===== src/rtl/bcd_pkg.sv =====
// bcd_pkg: shared FSM state type and BCD digit constants for the binary-to-BCD converter
package bcd_pkg;
  typedef enum logic [1:0] {IDLE, SHIFT, DONE} state_t;
  localparam int BCD_W = 4;
  localparam int ADD3_TH = 5;
endpackage


===== src/rtl/bcd_add3.sv =====
// bcd_add3: double-dabble digit correction, adds 3 to a BCD digit of 5 or more
module bcd_add3
  import bcd_pkg::*;
(
  input  logic [BCD_W-1:0] i_d,
  output logic [BCD_W-1:0] o_d
);
  always_comb o_d = (i_d >= BCD_W'(ADD3_TH)) ? i_d + BCD_W'(3) : i_d;
endmodule


===== src/rtl/ula_bcd_conv.sv =====
// ula_bcd_conv: sequential double-dabble conversion of the ULA result to BCD digits for seg7
module ula_bcd_conv
  import bcd_pkg::*;
#(
  parameter int WIDTH  = 8,
  parameter int DIGITS = 3
) (
  input  logic             clk,
  input  logic             rst,
  input  logic             start,
  input  logic [WIDTH-1:0] bin,
  input  logic             sinal_in,
  output logic             busy,
  output logic             done,
  output logic [3:0]       d0,
  output logic [3:0]       d1,
  output logic [3:0]       d2,
  output logic             sinal_out
);
  localparam int SW = BCD_W * DIGITS;
  localparam int CW = $clog2(WIDTH + 1);
  localparam int PW = (DIGITS > 3) ? SW : 3 * BCD_W;
  localparam longint P10 = 64'd10 ** DIGITS;
  if (P10 <= (64'd1 << WIDTH) - 64'd1) begin : g_err
    $error("ula_bcd_conv: DIGITS too small for WIDTH");
  end
  state_t              r_st;
  logic [CW-1:0]       r_cnt;
  logic [SW-1:0]       r_scr;
  logic [WIDTH-1:0]    r_sh;
  logic                r_sgn, r_done, r_so;
  logic [3:0]          r_d0, r_d1, r_d2;
  logic [SW-1:0]       w_adj;
  logic [SW+WIDTH-1:0] w_nx;
  logic [PW-1:0]       w_pad;
  for (genvar i = 0; i < DIGITS; i++) begin : g_a
    bcd_add3 u_add3 (.i_d(r_scr[i*BCD_W +: BCD_W]), .o_d(w_adj[i*BCD_W +: BCD_W]));
  end
  assign w_nx  = {w_adj, r_sh} << 1;
  assign w_pad = PW'(r_scr);
  always_ff @(posedge clk) begin
    if (!rst) begin
      r_st   <= IDLE;
      r_cnt  <= '0;
      r_scr  <= '0;
      r_sh   <= '0;
      r_sgn  <= 1'b0;
      r_done <= 1'b0;
      r_so   <= 1'b0;
      r_d0   <= '0;
      r_d1   <= '0;
      r_d2   <= '0;
    end else begin
      r_done <= 1'b0;
      case (r_st)
        IDLE: if (start) begin
          r_sh  <= bin;
          r_scr <= '0;
          r_cnt <= CW'(WIDTH);
          r_sgn <= sinal_in;
          r_st  <= SHIFT;
        end
        SHIFT: begin
          {r_scr, r_sh} <= w_nx;
          r_cnt <= r_cnt - 1'b1;
          if (r_cnt == CW'(1)) r_st <= DONE;
        end
        DONE: begin
          r_d0   <= w_pad[3:0];
          r_d1   <= w_pad[7:4];
          r_d2   <= w_pad[11:8];
          r_so   <= r_sgn;
          r_done <= 1'b1;
          r_st   <= IDLE;
        end
        default: r_st <= IDLE;
      endcase
    end
  end
  assign busy      = r_st != IDLE;
  assign done      = r_done;
  assign d0        = r_d0;
  assign d1        = r_d1;
  assign d2        = r_d2;
  assign sinal_out = r_so;
endmodule


===== config.mk =====
export PLATFORM = asap7
export DESIGN_NAME = ula_bcd_conv
export DESIGN_NICKNAME = d
export VERILOG_FILES = /design/src/rtl/bcd_pkg.sv /design/src/rtl/bcd_add3.sv /design/src/rtl/ula_bcd_conv.sv
export SDC_FILE = /design/constraint.sdc
export NUM_CORES = 1
export LEC_CHECK = 0
export ABC_CLOCK_PERIOD_IN_PS = 170
export BUFFER_PORTS_ARGS = -buffer_cell BUFx3_ASAP7_75t_R
export CAP_MARGIN = 10
export CORE_MARGIN = 3
export CORE_UTILIZATION = 54
export CORNER = BC
export CTS_CLUSTER_DIAMETER = 10
export DETAILED_ROUTE_END_ITERATION = 12
export HOLD_SLACK_MARGIN = 2.0
export PLACE_DENSITY = 0.76
export SETUP_SLACK_MARGIN = 2.0
export SYNTH_ARGS = -nofsm -noshare
export SYNTH_HDL_FRONTEND = slang
export SYNTH_HIERARCHICAL = 1
export SYNTH_MINIMUM_KEEP_SIZE = 0
export SYNTH_SLANG_ARGS = --single-unit

===== constraint.sdc =====
# times in ps, capacitances in fF
create_clock -name clk -period 170 [get_ports clk]
set_input_delay 8.5 -clock clk [delete_from_list [all_inputs] [get_ports clk]]
set_output_delay 8.5 -clock clk [all_outputs]
set_load 2 [all_outputs]

==> results of run 1 <==
==> layer usage <==
metal | vias up | global-route usage | part of all wire
M7 | - | 0 | 0
M1 | 853 | - | -
M4 | 17 | 0.02062 | 0.10
M3 | 102 | 0.06071 | 0.42
M2 | 1146 | 0.08671 | 0.43
M6 | 0 | 0 | 0
M5 | 0 | 0.01261 | 0.035
==> critical path, cell delays in order (launching register included) <==
cell and delay (ps):
DFFHQNx1 62, BUFx3 29, AND4x1 24, BUFx2 13, AO21x1 10, AND2x2 14
==> repair_timing <==
action,CTS,global route
hold buffers,9,1
endpoints found under the hold margin,7,1
setup buffers,0,0
==> worst paths after layout <==
kind / slack [ps] / end / start
setup reg to reg: 10 / r_sh[0] / r_st[0]
hold / removal: 3 / r_sh[3] / bin[3]
hold reg to reg: 45 / r_scr[0] / r_sh[7]
setup / recovery: 10 / r_sh[0] / r_st[0]
==> through the flow <==
step,hold WS [ps],setup WS (ps),total power [mW],util
detailed placement,30.57,12.57,0.5201,0.6188
finish,3.330,10.27,0.6973,0.6453
global route,2.004,7.567,0.7171,0.6453
CTS,2.030,11.38,0.7002,0.6439
floorplan,19.58,28.01,0.5077,-
global placement,30.50,13.76,0.5196,0.6188
==> sequential cells by signal (all words and copies together), names as in the netlist <==
register   cells
d1             4
done           1
r_sh           8
r_cnt          4
sinal_out      1
r_st           2
r_sgn          1
d0             4
d2             4
r_scr         12
==> power breakdown <==
group | internal (mW) | switching (mW) | total (mW)
logic | 0.0623 | 0.0563 | 0.119
clock network | 0.0647 | 0.121 | 0.186
registers | 0.382 | 0.0101 | 0.392
total | 0.509 | 0.188 | 0.697
==> area by class of cell <==
| type | count | area [um^2] |
|---|---|---|
| flip-flops and latches | 41 | 11.96 |
| multi-input cells | 127 | 13.21 |
| repair buffers | 42 | 3.528 |
| clock buffers | 7 | 0.5540 |
| fillers | 303 | 18.15 |
| inverters | 47 | 2.187 |
| clock inverters | 1 | 0.07290 |
| well taps | 52 | 1.516 |
==> flow_metrics.env, run 1 <==
export IMPL_clk_latency_ps=40
export IMPL_num_rows=26
export IMPL_hold_viol=0
export IMPL_finalSetupViolCount=0
export IMPL_drv_cap=0
export IMPL_finalWirelength_um=543
export IMPL_first_pass_iters=4
export IMPL_diodes=0
export IMPL_drive_above_1_share=0.4415
export IMPL_p_leak_nw=21.95
export IMPL_place_hpwl_um=387.2
export IMPL_core_area_um2=51.18
export IMPL_die_w_um=13.32
export IMPL_clk_pin_slew_ps=28
export IMPL_area_growth_pct=14.16
export IMPL_cts_buffer_depth=2
export IMPL_clock_root_buffer="BUFx2"
export IMPL_arrival_ps=195
export IMPL_grt_start_max_net_pins=42
export IMPL_fin_area_um2=33.02
export IMPL_crit_required_ps=205
export IMPL_hp_class="in -> reg"
export IMPL_fmax_mhz=6261
export IMPL_end_kind="register"
export IMPL_gp_routability_congestion=0.4954
export IMPL_placed_cell_area_um2=31.67
export IMPL_period_needed_ps=159.7
export IMPL_rsz0062_at_grt="no"
export IMPL_numPlacedInstances=299
export IMPL_status="complete, no violations"
export IMPL_wl_m2_um=236
export IMPL_setup_worst_path_class="reg -> reg"
export IMPL_m4WireLength_um=56
export IMPL_die_area_um2=177.4
export IMPL_ctsResizeCount=0
export IMPL_grt_ovfl_total=0
export IMPL_portBuffers=26
export IMPL_drtIter0Drc=82
export IMPL_synth_area_um2=28.93
export IMPL_finalNonFillerCells=317
export IMPL_period_share=0.9396
export IMPL_powerDensity_nw_per_um2=21120
export IMPL_setup_tns_final_ps=0
export IMPL_num_vias=2118
export IMPL_layout_common_cells="42 x INVx1, 41 x DFFHQNx1, 32 x BUFx3, 26 x OA21x2, 24 x OA211x2"
export IMPL_netlist_instances=230
export IMPL_final_common_cell="INVx1"
export IMPL_syn_area_per_cell_um2=0.1258
export IMPL_pin_count=27
export IMPL_die_h_um=13.32
export IMPL_postRouteAntennaNets=0
export IMPL_ys_warn_count=35
export IMPL_grt_pass1_wl_um=873
export IMPL_via_per_inst=6.681
export IMPL_cts_buffers=5
export IMPL_crit_path_start_kind="register"
export IMPL_worst_pin_slew_ps=74.87
export IMPL_wl_per_cell_um=1.713
export IMPL_nNetsFinal=276
export IMPL_slew_viol_final=0
export IMPL_grtUsageTotal=0.03679
export IMPL_cts_sinks=41
export IMPL_initial_core_util=0.5652
export IMPL_ir_drop_mv=5.374
export IMPL_slew_headroom=0.7660
export IMPL_htree_levels=2
export IMPL_fin_skew_ps=3.995
export IMPL_cts_tree="done"
export IMPL_syn_nets=242
export IMPL_drc_errors=0
export IMPL_hold_path_depth=4
export IMPL_grt_pass1_vias=1861
export IMPL_r2r_cells=5
export IMPL_crit_fanout=12
export IMPL_wl_m3_um=230
Power figures use the tool's default switching activity.
==> run 2: changes to the inputs <==
--- a/config.mk
+++ b/config.mk
@@ -11,10 +11,11 @@
 export CORE_MARGIN = 3
 export CORE_UTILIZATION = 54
 export CORNER = BC
+export CTS_BUF_LIST = BUFx8_ASAP7_75t_R
 export CTS_CLUSTER_DIAMETER = 10
 export DETAILED_ROUTE_END_ITERATION = 12
 export HOLD_SLACK_MARGIN = 2.0
-export PLACE_DENSITY = 0.76
+export PLACE_DENSITY_LB_ADDON = 0.12
 export SETUP_SLACK_MARGIN = 2.0
 export SYNTH_ARGS = -nofsm -noshare
 export SYNTH_HDL_FRONTEND = slang
==> run 2 against run 1 <==
Core utilization barely moved. Total power rose by 14%. Largest cell class unchanged. Critical path depth fell by 1. Clock skew fell by 2.3 ps. Non-clock buffer count fell by 7. Routed wire length fell by 3.3%. Global-route usage barely moved. Sequential cell count did not move. Final cell count fell by 2.5%. Clock-buffer cell count fell by 1. Final area barely moved. Via count fell by 6.0%.
==> flow_metrics.env, run 2 (synthesized netlist as in run 1, its figures left out) <==
export IMPL_status="complete, no violations"
export IMPL_fmax_mhz=6480
export IMPL_period_needed_ps=154.3
export IMPL_die_h_um=13.32
export IMPL_die_w_um=13.32
export IMPL_num_rows=26
export IMPL_initial_core_util=0.5652
export IMPL_layout_common_cells="42 x INVx1, 41 x DFFHQNx1, 33 x BUFx3, 26 x OA21x2, 24 x OA211x2"
export IMPL_postCtsSetupBuffers=0
export IMPL_cts_sinks=41
export IMPL_hp_class="in -> reg"
export IMPL_ctsResizeCount=0
export IMPL_slowest_delay_ps=58
export IMPL_clk_pin_slew_ps=13
export IMPL_hold_viol=0
export IMPL_area_growth_pct=14.21
export IMPL_critPathTopFamily="compound AO/OA/AOI/OAI gates"
export IMPL_core_area_um2=51.18
export IMPL_cts_buffer_depth=2
export IMPL_setup_worst_path_class="reg -> reg"
export IMPL_period_share=0.9078
export IMPL_finalSetupViolCount=0
export IMPL_wl_per_cell_um=1.699
export IMPL_first_pass_iters=2
export IMPL_portBuffers=26
export IMPL_via_per_inst=6.443
export IMPL_wl_m2_um=221
export IMPL_fin_skew_ps=1.735
export IMPL_grt_pass1_vias=1845
export IMPL_drive_above_1_share=0.4241
export IMPL_drv_cap=0
export IMPL_end_kind="register"
export IMPL_final_common_cell="INVx1"
export IMPL_cts_buffers=5
export IMPL_postRouteAntennaNets=0
export IMPL_reg_top3="r_scr (12), r_sh (8)"
export IMPL_crit_required_ps=199
export IMPL_worst_slack_ps=15.67
export IMPL_ir_drop_mv=6.274
export IMPL_crit_chain="INVx6, OA21x2, OA21x2, OA21x2"
export IMPL_drtIter0Drc=95
export IMPL_worst_pin_slew_ps=57.19
export IMPL_cts_tree="done"
export IMPL_p_leak_nw=22.31
export IMPL_finalWirelength_um=525
export IMPL_powerDensity_nw_per_um2=24140
export IMPL_wl_m3_um=235
export IMPL_slew_viol_final=0
export IMPL_drc_errors=0
export IMPL_crit_fanout=18
export IMPL_cp_common_cell="OA21x2"
export IMPL_dp_worst_setup_slack_ps=11.57
export IMPL_slew_headroom=0.8213
export IMPL_arrival_ps=183
export IMPL_rsz0062_at_grt="no"
export IMPL_grt_pass1_wl_um=861
export IMPL_htree_levels=2
export IMPL_crit_path_start_kind="register"
export IMPL_final_util=0.6456
export IMPL_largest_register="r_scr"
export IMPL_gp_routability_congestion=0.5060
export IMPL_m4WireLength_um=51
export IMPL_cpMaxStageDelayCell="DFFHQNx1"
export IMPL_grt_start_max_net_pins=29
export IMPL_grtUsageTotal=0.03649
export IMPL_largest_reg_flops=12
export IMPL_num_vias=1991
export IMPL_diodes=0
export IMPL_clock_root_buffer="BUFx8"
export IMPL_grt_ovfl_total=0
export IMPL_pin_count=27
export IMPL_nNetsFinal=269
export IMPL_place_hpwl_um=387.1
export IMPL_die_area_um2=177.4
export IMPL_setup_tns_final_ps=0
export IMPL_critPathBufInv=1
export IMPL_clk_latency_ps=36
-- run 2: timing repair --
item                                    4_1_cts  5_1_grt
endpoints found under the setup margin        0        0
endpoints found under the hold margin         1        1
hold buffers                                  1        1
-- run 2: stage by stage --
step | instance area (um^2) | power (mW) | hold WS, ps | cells
floorplan | 28.93 | 0.5077 | 19.58 | 230
global placement | 31.76 | 0.5208 | 30.38 | 300
detailed placement | 31.76 | 0.5210 | 30.48 | 300
CTS | 32.97 | 0.8014 | 2.930 | 308
global route | 33.04 | 0.8162 | 4.097 | 309
finish | 33.04 | 0.7977 | 5.590 | 309
-- run 2: area by class of cell --
type,instances,area (um^2)
Tap cell,52,1.516
Clock inverter,1,0.08748
Timing Repair Buffer,35,3.033
Inverter,47,2.187
Fill cell,292,18.14
Sequential cell,41,11.96
Multi-Input combinational cell,127,13.21
Clock buffer,6,1.050
-- run 2: worst reg2reg max path, stage delays in order (launching register included) --
cell and delay [ps]:
DFFHQNx1 58, INVx6 21, OA21x2 32, OA21x2 20
OA21x2 15
-- run 2: metal layers --
| layer | track usage | share of wire | up-vias |
|---|---|---|---|
| M5 | 0.01058 | 0.030 | 0 |
| M1 | - | - | 838 |
| M7 | 0 | 0 | - |
| M4 | 0.01906 | 0.097 | 18 |
| M6 | 0 | 0 | 0 |
| M3 | 0.06542 | 0.45 | 85 |
| M2 | 0.08285 | 0.42 | 1050 |
-- run 2: path summary, 6_finish.rpt --
| kind | startpoint | cells after the start | to | slack, ps |
|---|---|---|---|---|
| max | r_st[0] | 4 | r_sh[7] | 16 |
| min | rst | 2 | r_scr[2] | 6 |
| max reg2reg | r_st[0] | 4 | r_sh[7] | 16 |
| min reg2reg | r_sh[7] | 2 | r_scr[0] | 45 |
-- run 2: where the power goes --
group / switching, mW / total (mW) / internal (mW) / leakage, nW
registers: 0.0101 / 0.396 / 0.386 / 6.70
logic: 0.0555 / 0.115 / 0.0599 / 14.6
clock network: 0.123 / 0.287 / 0.163 / 0.978
==> run 3: changes to the inputs <==
--- a/config.mk
+++ b/config.mk
@@ -16,6 +16,7 @@
 export DETAILED_ROUTE_END_ITERATION = 12
 export HOLD_SLACK_MARGIN = 2.0
 export PLACE_DENSITY_LB_ADDON = 0.12
+export RECOVER_POWER = 100
 export SETUP_SLACK_MARGIN = 2.0
 export SYNTH_ARGS = -nofsm -noshare
 export SYNTH_HDL_FRONTEND = slang
==> run 3 against run 2 <==
Sequential cell count unchanged. Routed wire length up 0.57%. Core utilization down 0.66 points. Largest cell class unchanged.
==> flow_metrics.env, run 3 (synthesized netlist as in run 1, its figures left out) <==
export IMPL_cts_tree="done"
export IMPL_rsz0062_at_grt="no"
export IMPL_via_per_inst=6.534
export IMPL_slowest_delay_ps=58
export IMPL_p_leak_nw=21.60
export IMPL_portBuffers=26
export IMPL_end_kind="register"
export IMPL_die_area_um2=177.4
export IMPL_fin_skew_ps=1.932
export IMPL_reg_top3="r_scr (12), r_sh (8)"
export IMPL_grt_start_max_net_pins=29
export IMPL_cpMaxStageDelayCell="DFFHQNx1"
export IMPL_cts_buffers=5
export IMPL_grt_pass1_vias=1845
export IMPL_nNetsFinal=269
export IMPL_initial_core_util=0.5652
export IMPL_hp_class="in -> reg"
export IMPL_pin_count=27
export IMPL_gp_routability_congestion=0.5060
export IMPL_ir_drop_mv=6.284
export IMPL_place_hpwl_um=387.1
export IMPL_die_h_um=13.32
export IMPL_period_share=0.9408
export IMPL_cts_sinks=41
export IMPL_slew_headroom=0.8259
export IMPL_core_area_um2=51.18
export IMPL_num_vias=2019
export IMPL_critPathTopFamily="flip-flops"
export IMPL_status="complete, no violations"
export IMPL_cts_buffer_depth=2
export IMPL_clock_root_buffer="BUFx8"
export IMPL_period_needed_ps=159.9
export IMPL_crit_chain="BUFx2, AND2x2, NAND2x1, OA211x2"
export IMPL_critPathBufInv=1
export IMPL_fmax_mhz=6252
export IMPL_diodes=0
export IMPL_r2r_cells=4
export IMPL_crit_fanout=14
export IMPL_largest_reg_flops=12
export IMPL_crit_cells=4
export IMPL_first_pass_iters=2
export IMPL_arrival_ps=189
export IMPL_hold_viol=0
export IMPL_drc_errors=0
export IMPL_final_common_cell="INVx1"
export IMPL_drv_cap=0
export IMPL_ctsResizeCount=0
export IMPL_setup_worst_path_class="reg -> reg"
export IMPL_die_w_um=13.32
export IMPL_htree_levels=2
export IMPL_finalSetupViolCount=0
export IMPL_slew_viol_final=0
export IMPL_largest_register="r_scr"
export IMPL_layout_common_cells="42 x INVx1, 41 x DFFHQNx1, 26 x OA21x2, 24 x OA211x2, 21 x BUFx2"
export IMPL_wl_per_cell_um=1.709
export IMPL_finalWirelength_um=528
export IMPL_crit_path_start_kind="register"
export IMPL_grt_ovfl_total=0
export IMPL_powerDensity_nw_per_um2=24310
export IMPL_power_mw=0.7951
export IMPL_grt_pass1_wl_um=861
export IMPL_hold_path_depth=2
export IMPL_setup_tns_final_ps=0
export IMPL_postRouteAntennaNets=0
export IMPL_drtIter0Drc=103
export IMPL_grtUsageTotal=0.03649
export IMPL_clk_latency_ps=36
export IMPL_crit_required_ps=199
export IMPL_num_rows=26
export IMPL_worst_pin_slew_ps=55.72
export IMPL_area_growth_pct=13.05
export IMPL_drive_above_1_share=0.4241
export IMPL_clk_pin_slew_ps=13
-- run 3: per-layer routing --
| metal | track usage | vias to the layer above | wire length, um |
|---|---|---|---|
| M7 | 0 | - | 0 |
| M6 | 0 | 0 | 0 |
| M4 | 0.01906 | 20 | 51 |
| M3 | 0.06542 | 84 | 239 |
| M5 | 0.01058 | 0 | 15 |
| M2 | 0.08285 | 1077 | 222 |
| M1 | - | 838 | - |
-- run 3: what timing repair did --
action	in CTS	in global routing
hold buffers	1	1
setup buffers	0	0
hold endpoints to repair	1	1
-- run 3: worst register-to-register path: stages (launching register included) --
cell      delay [ps]
DFFHQNx1          58
BUFx2             30
AND2x2            29
NAND2x1           16
OA211x2           20
-- run 3: layout make-up --
cell class,instances,area [um^2]
Timing Repair Buffer,35,2.756
Multi-Input combinational cell,127,13.15
Fill cell,303,18.47
Inverter,47,2.187
Tap cell,52,1.516
Clock inverter,1,0.08748
Sequential cell,41,11.96
Clock buffer,6,1.050
-- run 3: worst paths after layout --
kind              startpoint   endpoint  slack [ps]
hold reg to reg      r_sh[7]   r_scr[0]          45
setup / recovery     r_st[0]  sinal_out          10
hold / removal           rst   r_scr[2]           5
setup reg to reg     r_st[0]  sinal_out          10
-- run 3: where the power goes --
group / total, mW / internal [mW] / switching [mW]
combinational: 0.113 / 0.0577 / 0.0551
sequential: 0.395 / 0.386 / 0.00994
clock: 0.287 / 0.163 / 0.124
-- run 3: through the flow --
stage | util | worst slack, ps | area [um^2] | hold WS (ps) | cells
5_1_grt | 0.6390 | 7.167 | 32.70 | 4.097 | 309
6_report | 0.6390 | 10.06 | 32.70 | 4.855 | 309
3_5_place_dp | 0.6205 | 11.57 | 31.76 | 30.48 | 300
3_3_place_gp | 0.6205 | 13.48 | 31.76 | 30.38 | 300
4_1_cts | 0.6442 | 16.15 | 32.97 | 2.930 | 308
2_1_floorplan | - | 28.01 | 28.93 | 19.58 | 230
